$ cat config.mk
export PLATFORM = ihp-sg13g2
export DESIGN_NAME = jogador_automatico_memoria
export DESIGN_NICKNAME = d
export VERILOG_FILES = /design/src/rtl/jogador_automatico_memoria.sv
export SDC_FILE = /design/constraint.sdc
export NUM_CORES = 1
export LEC_CHECK = 0
export ABC_AREA = 1
export BUFFER_PORTS_ARGS = -buffer_cell sg13g2_buf_2
export CAP_MARGIN = 20
export CORE_MARGIN = 17
export CORE_UTILIZATION = 61
export DETAILED_ROUTE_END_ITERATION = 8
export PLACE_DENSITY = 0.9
export SYNTH_ARGS = -nofsm -noshare
export SYNTH_HDL_FRONTEND = slang
export SYNTH_SLANG_ARGS = --single-unit
export TNS_END_PERCENT = 20
$ cat constraint.sdc
create_clock -name clock -period 2 [get_ports clock]
set_clock_uncertainty 0.2 [all_clocks]
set_input_delay 0.4 -clock clock [delete_from_list [all_inputs] [get_ports clock]]
set_output_delay 0.4 -clock clock [all_outputs]
set_load 0.01 [all_outputs]
$ cat src/rtl/jogador_automatico_memoria.sv
// Automatic memory-game player: records the one-hot LEDs shown during the
// sequence preview and replays them on the game's buttons.
module jogador_automatico_memoria #(
    parameter int PRESS_CYCLES = 5,
    parameter int GAP_CYCLES   = 5,
    parameter int IDLE_CYCLES  = 100
) (
    input  logic       clock,
    input  logic       reset,
    input  logic       habilita,
    input  logic       iniciar,
    input  logic [3:0] leds,
    input  logic       pronto,
    output logic [3:0] botoes,
    output logic       jogar,
    output logic       ocupado,
    output logic [3:0] db_estado,
    output logic [4:0] db_contagem,
    output logic       db_erro
);

    localparam int HOLD_MAX = (PRESS_CYCLES > GAP_CYCLES) ? PRESS_CYCLES : GAP_CYCLES;
    localparam int IDLE_W   = $clog2(IDLE_CYCLES + 1);
    localparam int HOLD_W   = $clog2(HOLD_MAX + 1);

    localparam logic [IDLE_W-1:0] IDLE_LIM   = IDLE_W'(IDLE_CYCLES);
    localparam logic [HOLD_W-1:0] PRESS_LAST = HOLD_W'(PRESS_CYCLES - 1);
    localparam logic [HOLD_W-1:0] GAP_LAST   = HOLD_W'(GAP_CYCLES - 1);

    typedef enum logic [3:0] {
        INICIAL   = 4'd0,
        PEDE_JOGO = 4'd1,
        OBSERVA   = 4'd2,
        PRESSIONA = 4'd3,
        SOLTA     = 4'd4,
        FIM       = 4'd5
    } estado_t;

    estado_t           estado;
    logic [3:0]        buffer [16];
    logic [4:0]        cnt;
    logic [3:0]        idx;
    logic [IDLE_W-1:0] idle_cnt;
    logic [HOLD_W-1:0] hold_cnt;
    logic [3:0]        leds_q;

    logic       captura;
    logic       cheio;
    logic       grava;
    logic       fim_previa;
    logic       ultimo;
    logic [3:0] idx_prox;

    function automatic logic one_hot(input logic [3:0] v);
        return (v != 4'd0) && ((v & (v - 4'd1)) == 4'd0);
    endfunction

    assign captura  = (leds_q == 4'd0) && (leds != 4'd0);
    assign cheio    = cnt[4];
    assign grava    = habilita && !pronto && (estado == OBSERVA) &&
                      captura && one_hot(leds) && !cheio;
    // A lit LED in the threshold cycle is a new capture, not the end of the preview.
    assign fim_previa = (idle_cnt == IDLE_LIM) && (leds == 4'd0) && (cnt != 5'd0);
    assign ultimo     = (({1'b0, idx}) + 5'd1) == cnt;
    assign idx_prox   = idx + 4'd1;

    assign db_estado   = estado;
    assign db_contagem = cnt;

    always_ff @(posedge clock) begin
        if (grava) begin
            buffer[cnt[3:0]] <= leds;
        end
    end

    always_ff @(posedge clock or negedge reset) begin
        if (!reset) begin
            estado   <= INICIAL;
            cnt      <= '0;
            idx      <= '0;
            idle_cnt <= '0;
            hold_cnt <= '0;
            leds_q   <= '0;
            botoes   <= '0;
            jogar    <= 1'b0;
            ocupado  <= 1'b0;
            db_erro  <= 1'b0;
        end else begin
            leds_q <= leds;
            jogar  <= 1'b0;
            if (!habilita) begin
                estado  <= INICIAL;
                botoes  <= '0;
                ocupado <= 1'b0;
            end else if (pronto && (estado == OBSERVA || estado == PRESSIONA || estado == SOLTA)) begin
                estado  <= FIM;
                botoes  <= '0;
                ocupado <= 1'b0;
            end else begin
                case (estado)
                    INICIAL, FIM: begin
                        botoes  <= '0;
                        ocupado <= 1'b0;
                        if (iniciar) begin
                            estado  <= PEDE_JOGO;
                            jogar   <= 1'b1;
                            ocupado <= 1'b1;
                        end
                    end
                    PEDE_JOGO: begin
                        cnt      <= '0;
                        idle_cnt <= '0;
                        db_erro  <= 1'b0;
                        estado   <= OBSERVA;
                    end
                    OBSERVA: begin
                        if (captura) begin
                            if (one_hot(leds) && !cheio) begin
                                cnt <= cnt + 5'd1;
                            end else begin
                                db_erro <= 1'b1;
                            end
                        end
                        if (leds != 4'd0) begin
                            idle_cnt <= '0;
                        end else if (idle_cnt != IDLE_LIM) begin
                            idle_cnt <= idle_cnt + IDLE_W'(1);
                        end
                        if (fim_previa) begin
                            idx      <= '0;
                            hold_cnt <= '0;
                            botoes   <= buffer[0];
                            estado   <= PRESSIONA;
                        end
                    end
                    PRESSIONA: begin
                        if (hold_cnt == PRESS_LAST) begin
                            hold_cnt <= '0;
                            botoes   <= '0;
                            estado   <= SOLTA;
                        end else begin
                            hold_cnt <= hold_cnt + HOLD_W'(1);
                        end
                    end
                    SOLTA: begin
                        if (hold_cnt == GAP_LAST) begin
                            hold_cnt <= '0;
                            if (ultimo) begin
                                cnt      <= '0;
                                idle_cnt <= '0;
                                estado   <= OBSERVA;
                            end else begin
                                idx    <= idx_prox;
                                botoes <= buffer[idx_prox];
                                estado <= PRESSIONA;
                            end
                        end else begin
                            hold_cnt <= hold_cnt + HOLD_W'(1);
                        end
                    end
                    default: begin
                        estado  <= INICIAL;
                        botoes  <= '0;
                        ocupado <= 1'b0;
                    end
                endcase
            end
        end
    end

endmodule

==> report_table.html, run 1 <==
<table>
<tr><th>Metric</th><th>Value</th></tr>
<tr><th colspan="2">Outcome</th></tr>
<tr><td>Outcome</td><td>finished, violations left</td></tr>
<tr><td>Failing checks</td><td>fanout limit</td></tr>
<tr><th colspan="2">STA</th></tr>
<tr><td>Shortest period the worst path allows</td><td>1.98 ns</td></tr>
<tr><td>Smallest setup slack after layout</td><td>0.0177 ns</td></tr>
<tr><td>Number of hold violations in the final report</td><td>0</td></tr>
<tr><td>Fin. max-slew vios</td><td>0</td></tr>
<tr><td>Part of the cycle the worst path needs</td><td>99.1%</td></tr>
<tr><td>Worst Hold Slack</td><td>0.0274 ns</td></tr>
<tr><td>Worst slew margin</td><td>89.1%</td></tr>
<tr><td>Slew of the pin with the lowest slew margin</td><td>0.273 ns</td></tr>
<tr><td>Max-fanout violation count</td><td>1</td></tr>
<tr><td>Final sum of negative setup slack</td><td>0 ns</td></tr>
<tr><td>Highest achievable clock rate</td><td>0.504 GHz</td></tr>
<tr><td>Final-report setup violation count</td><td>0</td></tr>
<tr><th colspan="2">Placed design</th></tr>
<tr><td>Worst slack after detailed placement</td><td>0.146 ns</td></tr>
<tr><td>IO Port Bufs</td><td>23</td></tr>
<tr><td>Number of placed instances with taps included</td><td>749</td></tr>
<tr><td>Final weighted congestion in routability-driven placement</td><td>0.542</td></tr>
<tr><td>HPWL after DPL</td><td>13700 µm</td></tr>
<tr><th colspan="2">Floorplan</th></tr>
<tr><td>Core Box Area</td><td>0.0149 mm²</td></tr>
<tr><td>I/O pin count</td><td>25</td></tr>
<tr><td>Vertical extent of the die</td><td>158 µm</td></tr>
<tr><td>Initial core utilization</td><td>62.7%</td></tr>
<tr><td>Placement Rows</td><td>32</td></tr>
<tr><td>Die footprint</td><td>0.0249 mm²</td></tr>
<tr><td>Horizontal die dimension</td><td>158 µm</td></tr>
<tr><td># Taps</td><td>0</td></tr>
<tr><th colspan="2">Final layout</th></tr>
<tr><td>Proportion of layout cells with a drive suffix above 1</td><td>11.4%</td></tr>
<tr><td>Commonest non-fill, non-tap cell in the layout</td><td>sg13g2_nand2_1</td></tr>
<tr><td>Ant diodes</td><td>0</td></tr>
<tr><td>Highest-count cells in the layout ignoring fill and taps</td><td>sg13g2_nand2_1, sg13g2_dfrbpq_1, sg13g2_o21ai_1</td></tr>
<tr><td>Total number of nets in the final design</td><td>784</td></tr>
<tr><td>Area Growth Syn to Fin</td><td>12.8%</td></tr>
<tr><td>Number of standard cells in the layout, taps in and fillers out</td><td>788</td></tr>
<tr><th colspan="2">Logic synthesis</th></tr>
<tr><td>Yosys reg bits</td><td>97</td></tr>
<tr><td>Part of the Yosys area used for sequential elements</td><td>50.8%</td></tr>
<tr><td>Portion of netlist area occupied by mux cells</td><td>0%</td></tr>
<tr><td>Compound-Gate Fraction of Synth Area</td><td>11.0%</td></tr>
<tr><td>Ys Warns</td><td>1</td></tr>
<tr><td>Post-synthesis share of cell area spent on xor and xnor gates</td><td>0.466%</td></tr>
<tr><td>Main combinational cell family by area after synthesis</td><td>simple AND/OR/NAND/NOR gates</td></tr>
<tr><td>Post-synthesis average cell area</td><td>14.2 µm²</td></tr>
<tr><td>Number of instances in the synthesized netlist</td><td>657</td></tr>
<tr><td>Cell area after technology mapping</td><td>0.00935 mm²</td></tr>
<tr><td>Number of distinct library cells after synthesis</td><td>31</td></tr>
<tr><td>Fraction of the mapped netlist area in simple logic gates</td><td>31.3%</td></tr>
<tr><th colspan="2">Clocking</th></tr>
<tr><td>Insertion delay to the later sink of the worst-skew pair</td><td>0.34 ns</td></tr>
<tr><td>Longest Clk Path Bufs</td><td>2</td></tr>
<tr><td>Total CTS buffers</td><td>17</td></tr>
<tr><td>Count of H-tree levels built during CTS</td><td>4</td></tr>
<tr><td>Clock tree from TritonCTS</td><td>built</td></tr>
<tr><td>Clock net sink count</td><td>97</td></tr>
<tr><td>Clk pin slew, worst setup/hold paths</td><td>0.04 ns</td></tr>
<tr><td>Buffer cell driving the clock tree root</td><td>sg13g2_buf_4</td></tr>
<tr><th colspan="2">Pwr</th></tr>
<tr><td>Areal power density over the cells</td><td>461 mW/mm²</td></tr>
<tr><td>Leak</td><td>0.324 µW</td></tr>
<tr><td>Peak ir drop on the vdd network</td><td>10.6 mV</td></tr>
<tr><td>Post-layout total power</td><td>4870 µW</td></tr>
<tr><th colspan="2">Drt</th></tr>
<tr><td>Number of vias per cell</td><td>5.97</td></tr>
<tr><td>Post-detailed-routing wire length</td><td>17900 µm</td></tr>
<tr><td>Via count of the routed design</td><td>4708</td></tr>
<tr><td>Antenna-violating nets left</td><td>0</td></tr>
<tr><td>Routed wire length per instance</td><td>22.7 µm</td></tr>
<tr><td>Number of detailed-routing iterations run before antenna repair</td><td>4</td></tr>
<tr><td>1st-iter DRT viols</td><td>347</td></tr>
<tr><td>Post-route DRC violation count</td><td>0</td></tr>
<tr><th colspan="2">Worst setup path</th></tr>
<tr><td>CP required</td><td>2.03 ns</td></tr>
<tr><td>Startpoint kind of the worst setup timing path</td><td>primary input</td></tr>
<tr><td>Worst path bufs/invs</td><td>5</td></tr>
<tr><td>Worst r2r path cells</td><td>11</td></tr>
<tr><td>Delay contributed by the slowest stage of the critical path</td><td>0.36 ns</td></tr>
<tr><td>Slowest cell on crit path</td><td>sg13g2_dlygate4sd3_1</td></tr>
<tr><td>Cell-by-cell trace of the critical path</td><td>dlygate4sd3_1, buf_2, nor2_2, nand3_1, inv_1, nand4_1, buf_1, a22oi_1, buf_1, nand2_1, nand2_1, nand2_1</td></tr>
<tr><td>WP depth</td><td>12</td></tr>
<tr><td>Category of cells accounting for the largest share of critical-path delay</td><td>buffers and inverters</td></tr>
<tr><td>Critical Path Sink Type</td><td>register</td></tr>
<tr><td>Worst Path Max Fanout</td><td>5</td></tr>
<tr><td>Kind of critical path</td><td>in -&gt; reg</td></tr>
<tr><td>Data arrival time of the worst path</td><td>2.01 ns</td></tr>
<tr><td>Top cell by count, worst path</td><td>sg13g2_nand2_1</td></tr>
<tr><th colspan="2">GRT</th></tr>
<tr><td>Overall Global Routing Usage</td><td>10.1%</td></tr>
<tr><td>Grt total ovfl</td><td>0</td></tr>
<tr><td>Via count of the first global-routing pass</td><td>4634</td></tr>
<tr><td>Global-route wire length before repair</td><td>28700 µm</td></tr>
<tr><td>Initial antenna violation count</td><td>0</td></tr>
<tr><td>Pin count of the biggest net entering global routing</td><td>17</td></tr>
<tr><th colspan="2">Job</th></tr>
<tr><td>Count of maximum capacitance violations</td><td>0</td></tr>
<tr><th colspan="2">Min path</th></tr>
<tr><td>Number of cells on the worst hold path</td><td>3</td></tr>
<tr><td>Kind of path behind the tightest hold check</td><td>in -&gt; reg</td></tr>
</table>
-- timing repair --
| item | in CTS | in global routing |
|---|---|---|
| endpoints found under the hold margin | 4 | 0 |
| hold buffers | 4 | 0 |
| gates resized for setup | 0 | 3 |
| setup buffers | 0 | 3 |
| endpoints found under the setup margin | 0 | 40 |
-- metal layers --
layer / vias up / wire, µm / track usage, %
Metal2: 2130 / 9100 / 26.6
Metal5: - / 29 / 0
Metal1: 2369 / - / -
Metal4: 4 / 1290 / 0.441
Metal3: 205 / 7450 / 14.6
-- worst min-delay path: stages --
cell	delay, ns
sg13g2_buf_2	0.06
sg13g2_inv_1	0.03
sg13g2_nor3_1	0.04
-- path summary, 6_finish.rpt --
check	end	slack (ns)	startpoint
max	botoes[2]	0.02	leds[0]
min	jogar	0.03	iniciar
max reg2reg	botoes[2]	0.21	db_contagem[3]
min reg2reg	botoes[0]	0.09	botoes[0]
max in group asynchronous	leds_q[3]	1.10	reset
min in group asynchronous	hold_cnt[1]	0.07	reset
-- state kept, by name, indices dropped and copies added (netlist names) --
register and cells:
hold_cnt 3, db_erro 1, ocupado 1, jogar 1, leds_q 4, idx 4, db_estado 3, idle_cnt 7
db_contagem 5, buffer 64, botoes 4
-- Yosys cell counts --
master / number / area [µm²]
sg13g2_nand2_1: 222 / 1610
sg13g2_dfrbpq_1: 97 / 4750
sg13g2_o21ai_1: 96 / 871
sg13g2_inv_1: 45 / 245
sg13g2_nor2_1: 40 / 290
sg13g2_nand3_1: 35 / 318
sg13g2_nand2_2: 24 / 261
sg13g2_a21oi_1: 13 / 118
sg13g2_buf_1: 11 / 79.8
sg13g2_nor3_1: 11 / 99.8
sg13g2_buf_2: 7 / 63.5
sg13g2_nand4_1: 7 / 76.2
sg13g2_nor2_2: 7 / 76.2
sg13g2_inv_2: 6 / 43.5
sg13g2_and2_1: 5 / 45.4
sg13g2_a22oi_1: 4 / 43.4
sg13g2_buf_4: 4 / 58.1
sg13g2_buf_8: 3 / 70.8
sg13g2_nor2b_1: 3 / 27.2
sg13g2_inv_4: 2 / 21.8
sg13g2_nand2b_1: 2 / 18.1
sg13g2_nor2b_2: 2 / 25.4
sg13g2_nor3_2: 2 / 32.7
sg13g2_xnor2_1: 2 / 29.0
sg13g2_nand2b_2: 1 / 14.5
sg13g2_nand3b_1: 1 / 12.7
sg13g2_nor4_1: 1 / 10.9
sg13g2_or2_1: 1 / 9.07
sg13g2_tiehi: 1 / 7.26
sg13g2_tielo: 1 / 7.26
sg13g2_xor2_1: 1 / 14.5
-- area by class of cell --
type | count | area [µm²]
clock buffers | 17 | 392
clock inverters | 15 | 81.6
fillers | 720 | 4370
inverters | 53 | 310
multi-input cells | 480 | 4020
flip-flops and latches | 97 | 4750
tie cells | 65 | 472
repair buffers | 61 | 532
-- cells by family after synthesis --
| logic type | count (synthesis) |
|---|---|
| AND/OR/NAND/NOR | 364 |
| AO/OA/AOI/OAI | 113 |
| buffers and inverters | 78 |
| flip-flops | 97 |
| other | 2 |
| XOR/XNOR | 3 |
-- stage by stage --
step	instance area [µm²]	util (%)
after global placement	9980	66.9
after floorplan	9810	-
after detailed placement	9980	66.9
final	10600	70.7
after CTS	10500	70.5
after global routing	10600	70.7
-- where the power goes --
group / switching [µW] / internal (µW) / total (µW)
registers: 104 / 2820 / 2920
clock network: 505 / 627 / 1130
logic: 557 / 257 / 815
total: 1170 / 3700 / 4870
Power figures use the tool's default switching activity.
==> run 2: changes to the inputs <==
Settings changed: BUFFER_PORTS_ARGS -buffer_cell sg13g2_buf_2 to -buffer_cell sg13g2_buf_4, CORE_UTILIZATION 61 to 55, PLACE_DENSITY 0.9 to 0.83.
Clock period 2 ns to 2.52 ns, I/O delays scaled along.
==> run 2 against run 1 <==
  * Critical path depth decreased by 2
  * Utilization decreased by 5.8 points
  * Largest power group unchanged
  * Cell area decreased by 0.12%
  * Count of clock-buffer cells in the layout unchanged
  * Sequential power decreased by 21%
  * Cell count decreased by 1.4%
  * Clock power decreased by 21%
  * The flow still finishes with violations (fanout limit)
==> report_table.html, run 2 (synthesis results as in run 1) <==
<table>
<tr><th>Metric</th><th>Value</th></tr>
<tr><th colspan="2">Drt</th></tr>
<tr><td>Routed wire length per instance</td><td>21.9 µm</td></tr>
<tr><td>Number of detailed-routing iterations run before antenna repair</td><td>4</td></tr>
<tr><td>Detail Route Metal3 WL</td><td>7380 µm</td></tr>
<tr><td>Post-detailed-routing wire length</td><td>17000 µm</td></tr>
<tr><td>Highest Signal Layer</td><td>Metal5</td></tr>
<tr><td>Antenna-violating nets left</td><td>0</td></tr>
<tr><td>Post-route DRC violation count</td><td>0</td></tr>
<tr><td>Metal2 wire length</td><td>8700 µm</td></tr>
<tr><td>Number of vias per cell</td><td>5.85</td></tr>
<tr><td>Routed wire length on Metal4</td><td>870 µm</td></tr>
<tr><td>1st-iter DRT viols</td><td>263</td></tr>
<tr><td>Via count of the routed design</td><td>4543</td></tr>
<tr><th colspan="2">Final layout</th></tr>
<tr><td>Commonest non-fill, non-tap cell in the layout</td><td>sg13g2_nand2_1</td></tr>
<tr><td>Fill cell instance count of the final layout</td><td>838</td></tr>
<tr><td>Area used by multi-input combinational logic</td><td>0.00400 mm²</td></tr>
<tr><td>Ant diodes</td><td>0</td></tr>
<tr><td>Cell area after layout</td><td>0.0105 mm²</td></tr>
<tr><td>Number of standard cells in the layout, taps in and fillers out</td><td>777</td></tr>
<tr><td>Final core utilization</td><td>65.0%</td></tr>
<tr><td>Number of flip-flops under the largest register name</td><td>64</td></tr>
<tr><td>Total number of nets in the final design</td><td>773</td></tr>
<tr><td>Proportion of layout cells with a drive suffix above 1</td><td>10.8%</td></tr>
<tr><td>Area Growth Syn to Fin</td><td>12.7%</td></tr>
<tr><td>Combined flip-flop and latch cell area</td><td>0.00475 mm²</td></tr>
<tr><td>Highest-count cells in the layout ignoring fill and taps</td><td>sg13g2_nand2_1, sg13g2_dfrbpq_1, sg13g2_o21ai_1</td></tr>
<tr><th colspan="2">Pwr</th></tr>
<tr><td>Sequential fraction of design power</td><td>59.8%</td></tr>
<tr><td>NetSw</td><td>918 µW</td></tr>
<tr><td>Post-layout total power</td><td>3870 µW</td></tr>
<tr><td>Internal power</td><td>2950 µW</td></tr>
<tr><td>Peak ir drop on the vdd network</td><td>10.1 mV</td></tr>
<tr><td>Leak</td><td>0.404 µW</td></tr>
<tr><td>Share of power burned in combinational logic</td><td>17.1%</td></tr>
<tr><td>Clock group share of total power</td><td>23.1%</td></tr>
<tr><td>Net switching share of the total power</td><td>23.7%</td></tr>
<tr><td>Areal power density over the cells</td><td>367 mW/mm²</td></tr>
<tr><th colspan="2">STA</th></tr>
<tr><td>Worst slew margin</td><td>83.8%</td></tr>
<tr><td>Slew of the pin with the lowest slew margin</td><td>0.405 ns</td></tr>
<tr><td>Part of the cycle the worst path needs</td><td>78.5%</td></tr>
<tr><td>Setup repair after global routing missed its margin</td><td>false</td></tr>
<tr><td>Final sum of negative setup slack</td><td>0 ns</td></tr>
<tr><td>Shortest period the worst path allows</td><td>1.98 ns</td></tr>
<tr><td>Fin. max-slew vios</td><td>0</td></tr>
<tr><td>Final-report setup violation count</td><td>0</td></tr>
<tr><td>Number of hold violations in the final report</td><td>0</td></tr>
<tr><td>Highest achievable clock rate</td><td>0.506 GHz</td></tr>
<tr><td>Max-fanout violation count</td><td>1</td></tr>
<tr><th colspan="2">Clocking</th></tr>
<tr><td>Clk pin slew, worst setup/hold paths</td><td>0.04 ns</td></tr>
<tr><td>Buffer cell driving the clock tree root</td><td>sg13g2_buf_4</td></tr>
<tr><td>Longest Clk Path Bufs</td><td>2</td></tr>
<tr><td>Clock net sink count</td><td>97</td></tr>
<tr><td>Clock tree from TritonCTS</td><td>built</td></tr>
<tr><td>Number of buffers inserted to repair setup after CTS</td><td>0</td></tr>
<tr><td>Count of H-tree levels built during CTS</td><td>4</td></tr>
<tr><td>Hold-fix buffer count after cts</td><td>0</td></tr>
<tr><td>Total CTS buffers</td><td>17</td></tr>
<tr><td>Insertion delay to the later sink of the worst-skew pair</td><td>0.34 ns</td></tr>
<tr><td>CTS-repair resized insts</td><td>0</td></tr>
<tr><th colspan="2">Floorplan</th></tr>
<tr><td>Placement Rows</td><td>33</td></tr>
<tr><td>Initial core utilization</td><td>57.6%</td></tr>
<tr><td>Vertical extent of the die</td><td>164 µm</td></tr>
<tr><td>Horizontal die dimension</td><td>164 µm</td></tr>
<tr><td>Die footprint</td><td>0.0270 mm²</td></tr>
<tr><td>I/O pin count</td><td>25</td></tr>
<tr><td>Core Box Area</td><td>0.0162 mm²</td></tr>
<tr><td># Taps</td><td>0</td></tr>
<tr><th colspan="2">Placed design</th></tr>
<tr><td>Final weighted congestion in routability-driven placement</td><td>0.480</td></tr>
<tr><td>Number of placed instances with taps included</td><td>745</td></tr>
<tr><td>Placed Instance Area</td><td>0.0101 mm²</td></tr>
<tr><td>HPWL after DPL</td><td>13100 µm</td></tr>
<tr><td>IO Port Bufs</td><td>23</td></tr>
<tr><th colspan="2">Outcome</th></tr>
<tr><td>Failing checks</td><td>fanout limit</td></tr>
<tr><td>Outcome</td><td>finished, violations left</td></tr>
<tr><th colspan="2">Worst setup path</th></tr>
<tr><td>Critical Path Sink Type</td><td>register</td></tr>
<tr><td>CP required</td><td>2.53 ns</td></tr>
<tr><td>Startpoint of the lowest-slack register-to-register path</td><td>idx[0]</td></tr>
<tr><td>R2r setup slk</td><td>0.54 ns</td></tr>
<tr><td>Kind of critical path</td><td>reg -&gt; reg</td></tr>
<tr><td>Worst Setup SP</td><td>idx[0]</td></tr>
<tr><td>Worst Path Max Fanout</td><td>8</td></tr>
<tr><td>Data arrival time of the worst path</td><td>1.98 ns</td></tr>
<tr><td>Startpoint kind of the worst setup timing path</td><td>register</td></tr>
<tr><th colspan="2">Job</th></tr>
<tr><td>Count of maximum capacitance violations</td><td>0</td></tr>
<tr><th colspan="2">Min path</th></tr>
<tr><td>Kind of path behind the tightest hold check</td><td>in -&gt; reg</td></tr>
<tr><td>Worst min-delay path startpoint</td><td>leds[3]</td></tr>
<tr><th colspan="2">GRT</th></tr>
<tr><td>Via count of the first global-routing pass</td><td>4452</td></tr>
<tr><td>Overall Global Routing Usage</td><td>9.01%</td></tr>
<tr><td>Grt total ovfl</td><td>0</td></tr>
<tr><td>Global-route wire length before repair</td><td>27900 µm</td></tr>
<tr><td>Pin count of the biggest net entering global routing</td><td>17</td></tr>
<tr><td>Initial antenna violation count</td><td>0</td></tr>
</table>
-- run 2: power groups by stage --
| stage | registers, µW | clock network (µW) | logic, µW |
|---|---|---|---|
| after global routing | 2320 | 977 | 742 |
| after CTS | 2310 | 912 | 658 |
| after detailed placement | 2340 | 0 | 653 |
| after floorplan | 2310 | 0 | 497 |
| after global placement | 2330 | 0 | 627 |
| final | 2310 | 895 | 661 |
-- run 2: per-layer routing --
metal	vias to the layer above	track usage (%)
Metal1	2341	-
Metal2	2033	23.0
Metal3	164	14.1
Metal4	5	0
Metal5	-	0
-- run 2: worst max-delay path, cell delays in order (launching register included) --
cell and delay [ns]:
sg13g2_dfrbpq_1 0.27, sg13g2_buf_1 0.17, sg13g2_nand2_2 0.17, sg13g2_nand3_1 0.09
sg13g2_nand3_1 0.10, sg13g2_nor2_1 0.10, sg13g2_nand3_1 0.10, sg13g2_nand2_2 0.08
sg13g2_nand3_1 0.24, sg13g2_buf_1 0.20, sg13g2_o21ai_1 0.12
-- run 2: per-stage QoR --
step,hold WS (ns),setup slack [ns]
floorplan,0.0679,0.876
global placement,0.0770,0.621
detailed placement,0.0813,0.532
CTS,0.0397,0.565
global route,0.0167,0.384
finish,0.0575,0.543
-- run 2: final cells by class --
cell class	count	area share, %
Multi-Input combinational cell	480	38.0
Clock buffer	17	3.72
Inverter	53	2.94
Clock inverter	15	0.775
Tie cell	65	4.48
Sequential cell	97	45.1
Timing Repair Buffer	50	5.03
-- run 2: final timing paths --
path                                      end  depth (start not counted)
worst max-delay path              idle_cnt[3]                         10
worst min-delay path                leds_q[3]                          1
worst max register to register    idle_cnt[3]                         10
worst min register to register  buffer[12][2]                          2
max in group asynchronous           leds_q[3]                          3
min in group asynchronous        db_estado[1]                          1
==> run 3: changes to the inputs <==
Settings changed: ABC_AREA 1 to 0, PLACE_DENSITY 0.83 to 0.86.
Clock period 2.52 ns to 1.7 ns, I/O delays scaled along.
==> run 3 against run 2 <==
  * Maximum frequency rose by 21%
  * Total power increased by 66%
  * Die area up 0.14%
  * Worst hold slack got worse by 0.0020 ns
  * Register-to-register slack got worse by 0.48 ns
  * The flow still finishes with violations (fanout limit)
  * Via count down 12%
  * Worst setup slack lost 0.48 ns
  * Largest cell class unchanged
  * Cell area increased by 5.4%
  * Routed wire length up 1.9%
==> report_table.html, run 3 <==
<table>
<tr><th>Metric</th><th>Value</th></tr>
<tr><th colspan="2">Outcome</th></tr>
<tr><td>Outcome</td><td>finished, violations left</td></tr>
<tr><td>Failing checks</td><td>fanout limit</td></tr>
<tr><th colspan="2">Floorplan</th></tr>
<tr><td>Horizontal die dimension</td><td>165 µm</td></tr>
<tr><td>Placement Rows</td><td>34</td></tr>
<tr><td>Die footprint</td><td>0.0271 mm²</td></tr>
<tr><td># Taps</td><td>0</td></tr>
<tr><td>I/O pin count</td><td>25</td></tr>
<tr><td>Initial core utilization</td><td>56.0%</td></tr>
<tr><td>Vertical extent of the die</td><td>165 µm</td></tr>
<tr><td>Core Box Area</td><td>0.0167 mm²</td></tr>
<tr><th colspan="2">Final layout</th></tr>
<tr><td>Number of flip-flops under the largest register name</td><td>64</td></tr>
<tr><td>Proportion of layout cells with a drive suffix above 1</td><td>14.5%</td></tr>
<tr><td>Total number of nets in the final design</td><td>636</td></tr>
<tr><td>Area Growth Syn to Fin</td><td>18.6%</td></tr>
<tr><td>Cell area after layout</td><td>0.0111 mm²</td></tr>
<tr><td>Highest-count cells in the layout ignoring fill and taps</td><td>sg13g2_dfrbpq_1, sg13g2_mux2_1, sg13g2_buf_1</td></tr>
<tr><td>Number of standard cells in the layout, taps in and fillers out</td><td>640</td></tr>
<tr><td>Commonest non-fill, non-tap cell in the layout</td><td>sg13g2_dfrbpq_1</td></tr>
<tr><td>Ant diodes</td><td>0</td></tr>
<tr><th colspan="2">Logic synthesis</th></tr>
<tr><td>Cell area after technology mapping</td><td>0.00937 mm²</td></tr>
<tr><td>Number of instances in the synthesized netlist</td><td>468</td></tr>
<tr><td>Ys Warns</td><td>1</td></tr>
<tr><td>Number of distinct library cells after synthesis</td><td>36</td></tr>
<tr><td>Most repeated cell in the gate-level netlist after synthesis</td><td>sg13g2_dfrbpq_1</td></tr>
<tr><td>Part of the Yosys area used for sequential elements</td><td>50.7%</td></tr>
<tr><td>Synth area leader</td><td>sg13g2_dfrbpq_1</td></tr>
<tr><td>Post-synthesis share of cell area spent on xor and xnor gates</td><td>0.775%</td></tr>
<tr><td>Leading post-synthesis cells by instance count</td><td>sg13g2_dfrbpq_1, sg13g2_mux2_1, sg13g2_inv_1</td></tr>
<tr><td>Cell types occupying the most area after synthesis</td><td>sg13g2_dfrbpq_1, sg13g2_mux2_1, sg13g2_mux4_1</td></tr>
<tr><td>Compound-Gate Fraction of Synth Area</td><td>7.33%</td></tr>
<tr><td>Portion of netlist area occupied by mux cells</td><td>21.4%</td></tr>
<tr><td>Yosys reg bits</td><td>97</td></tr>
<tr><td>Post-synthesis average cell area</td><td>20.0 µm²</td></tr>
<tr><td>Ys flop type</td><td>sg13g2_dfrbpq_1</td></tr>
<tr><td>Fraction of the mapped netlist area in simple logic gates</td><td>14.4%</td></tr>
<tr><td>Yosys top cell area share</td><td>50.7%</td></tr>
<tr><td>Main combinational cell family by area after synthesis</td><td>multiplexers</td></tr>
<tr><th colspan="2">GRT</th></tr>
<tr><td>Pin count of the biggest net entering global routing</td><td>17</td></tr>
<tr><td>Via count of the first global-routing pass</td><td>4040</td></tr>
<tr><td>Grt total ovfl</td><td>0</td></tr>
<tr><td>Global-route wire length before repair</td><td>27400 µm</td></tr>
<tr><td>Overall Global Routing Usage</td><td>9.01%</td></tr>
<tr><td>Initial antenna violation count</td><td>0</td></tr>
<tr><th colspan="2">Drt</th></tr>
<tr><td>Routed wire length per instance</td><td>27.0 µm</td></tr>
<tr><td>Antenna-violating nets left</td><td>0</td></tr>
<tr><td>Post-detailed-routing wire length</td><td>17300 µm</td></tr>
<tr><td>Number of detailed-routing iterations run before antenna repair</td><td>4</td></tr>
<tr><td>1st-iter DRT viols</td><td>300</td></tr>
<tr><td>Number of vias per cell</td><td>6.25</td></tr>
<tr><td>Post-route DRC violation count</td><td>0</td></tr>
<tr><td>Via count of the routed design</td><td>3997</td></tr>
<tr><th colspan="2">Pwr</th></tr>
<tr><td>Leak</td><td>0.425 µW</td></tr>
<tr><td>Areal power density over the cells</td><td>577 mW/mm²</td></tr>
<tr><td>Peak ir drop on the vdd network</td><td>5.46 mV</td></tr>
<tr><th colspan="2">STA</th></tr>
<tr><td>Smallest setup slack after layout</td><td>0.0606 ns</td></tr>
<tr><td>Setup repair after global routing missed its margin</td><td>true</td></tr>
<tr><td>Worst slew margin</td><td>87.4%</td></tr>
<tr><td>Final-report setup violation count</td><td>0</td></tr>
<tr><td>Slew of the pin with the lowest slew margin</td><td>0.317 ns</td></tr>
<tr><td>Part of the cycle the worst path needs</td><td>96.4%</td></tr>
<tr><td>Fin. max-slew vios</td><td>0</td></tr>
<tr><td>Final sum of negative setup slack</td><td>0 ns</td></tr>
<tr><td>Worst Hold Slack</td><td>0.0555 ns</td></tr>
<tr><td>Shortest period the worst path allows</td><td>1.64 ns</td></tr>
<tr><td>Highest achievable clock rate</td><td>0.610 GHz</td></tr>
<tr><td>Max-fanout violation count</td><td>1</td></tr>
<tr><td>Number of hold violations in the final report</td><td>0</td></tr>
<tr><th colspan="2">Placed design</th></tr>
<tr><td>HPWL after DPL</td><td>13300 µm</td></tr>
<tr><td>Number of placed instances with taps included</td><td>592</td></tr>
<tr><td>Final weighted congestion in routability-driven placement</td><td>0.442</td></tr>
<tr><td>IO Port Bufs</td><td>23</td></tr>
<tr><td>Placed Instance Area</td><td>0.0104 mm²</td></tr>
<tr><td>Worst slack after detailed placement</td><td>-0.0703 ns</td></tr>
<tr><th colspan="2">Worst setup path</th></tr>
<tr><td>Startpoint kind of the worst setup timing path</td><td>register</td></tr>
<tr><td>R2r setup slk</td><td>0.06 ns</td></tr>
<tr><td>Data arrival time of the worst path</td><td>1.66 ns</td></tr>
<tr><td>Worst setup path end</td><td>botoes[1]</td></tr>
<tr><td>Worst Setup SP</td><td>idx[1]</td></tr>
<tr><td>Worst Path Max Fanout</td><td>4</td></tr>
<tr><td>Kind of critical path</td><td>reg -&gt; reg</td></tr>
<tr><td>Critical Path Sink Type</td><td>register</td></tr>
<tr><td>Worst r2r path cells</td><td>7</td></tr>
<tr><td>Reg-to-reg endpoint</td><td>botoes[1]</td></tr>
<tr><td>CP required</td><td>1.72 ns</td></tr>
<tr><td>Startpoint of the lowest-slack register-to-register path</td><td>idx[1]</td></tr>
<tr><th colspan="2">Job</th></tr>
<tr><td>Count of maximum capacitance violations</td><td>0</td></tr>
<tr><th colspan="2">Clocking</th></tr>
<tr><td>Count of H-tree levels built during CTS</td><td>4</td></tr>
<tr><td>Total CTS buffers</td><td>17</td></tr>
<tr><td>Buffer cell driving the clock tree root</td><td>sg13g2_buf_4</td></tr>
<tr><td>Longest Clk Path Bufs</td><td>2</td></tr>
<tr><td>Clock tree from TritonCTS</td><td>built</td></tr>
<tr><td>Clk pin slew, worst setup/hold paths</td><td>0.04 ns</td></tr>
<tr><td>Insertion delay to the later sink of the worst-skew pair</td><td>0.34 ns</td></tr>
<tr><td>Clock net sink count</td><td>97</td></tr>
<tr><th colspan="2">Min path</th></tr>
<tr><td>Kind of path behind the tightest hold check</td><td>in -&gt; reg</td></tr>
</table>
-- run 3: per-layer routing --
layer   track usage [%]  up-vias  part of all wire, %  wire, µm
Metal1                -     2023                    -         -
Metal2             23.9     1811                   52      9010
Metal3             13.2      159                   42      7280
Metal4            0.136        4                  5.8       998
Metal5                0        -                0.058        10
-- run 3: how the worst min path moves through the flow --
stage	startpoint	endpoint	slack [ns]	cells past startpoint
6_report	leds[0]	leds_q[0]	0.06	2
5_1_grt	leds[0]	leds_q[0]	0.03	2
4_1_cts	leds[1]	leds_q[1]	0.01	2
3_5_place_dp	botoes[2]	botoes[2]	0.11	2
3_3_place_gp	botoes[2]	botoes[2]	0.1	2
2_1_floorplan	idle_cnt[4]	idle_cnt[4]	0.09	2
-- run 3: repair_timing --
| item | in CTS | in global routing |
|---|---|---|
| gates cloned | 0 | 0 |
| endpoints found under the hold margin | 3 | 1 |
| pin swaps | 2 | 14 |
| hold buffers | 2 | 1 |
| setup endpoints to repair | 9 | 85 |
| gates resized for setup | 0 | 18 |
| setup buffers | 2 | 11 |
-- run 3: final cells by class --
| type | count | area, µm² |
|---|---|---|
| fill | 756 | 5610 |
| sequential | 97 | 4760 |
| multi-input combinational | 305 | 4140 |
| timing repair buffer | 113 | 1110 |
| tie | 65 | 472 |
| clock buffer | 17 | 392 |
| inverter | 28 | 154 |
| clock inverter | 15 | 81.6 |
-- run 3: kinds of logic after synthesis --
kind of cell | count (synthesis)
and+or+nand+nor | 142
DFF | 97
muxes | 94
AOI/OAI and AO/OA | 64
buffers and inverters | 64
xor gates and xnor gates | 5
other | 2
-- run 3: where the power goes --
part	switching [µW]	internal, µW
combinational	869	848
sequential	96.5	3270
clock	593	737
total	1560	4860
-- run 3: per-stage QoR --
| stage | total power, µW | util [%] |
|---|---|---|
| 2_1_floorplan | 4520 | - |
| 3_3_place_gp | 4910 | 62.3 |
| 3_5_place_dp | 4980 | 62.3 |
| 4_1_cts | 6330 | 65.6 |
| 5_1_grt | 6660 | 66.4 |
| 6_report | 6410 | 66.4 |
-- run 3: worst max-delay path, cell delays in order, from the launching register on --
cell	delay, ns
sg13g2_dfrbpq_2	0.21
sg13g2_nand3_1	0.10
sg13g2_xor2_1	0.18
sg13g2_xnor2_1	0.23
sg13g2_nor3_2	0.07
sg13g2_a221oi_1	0.24
sg13g2_buf_8	0.14
sg13g2_mux2_1	0.15
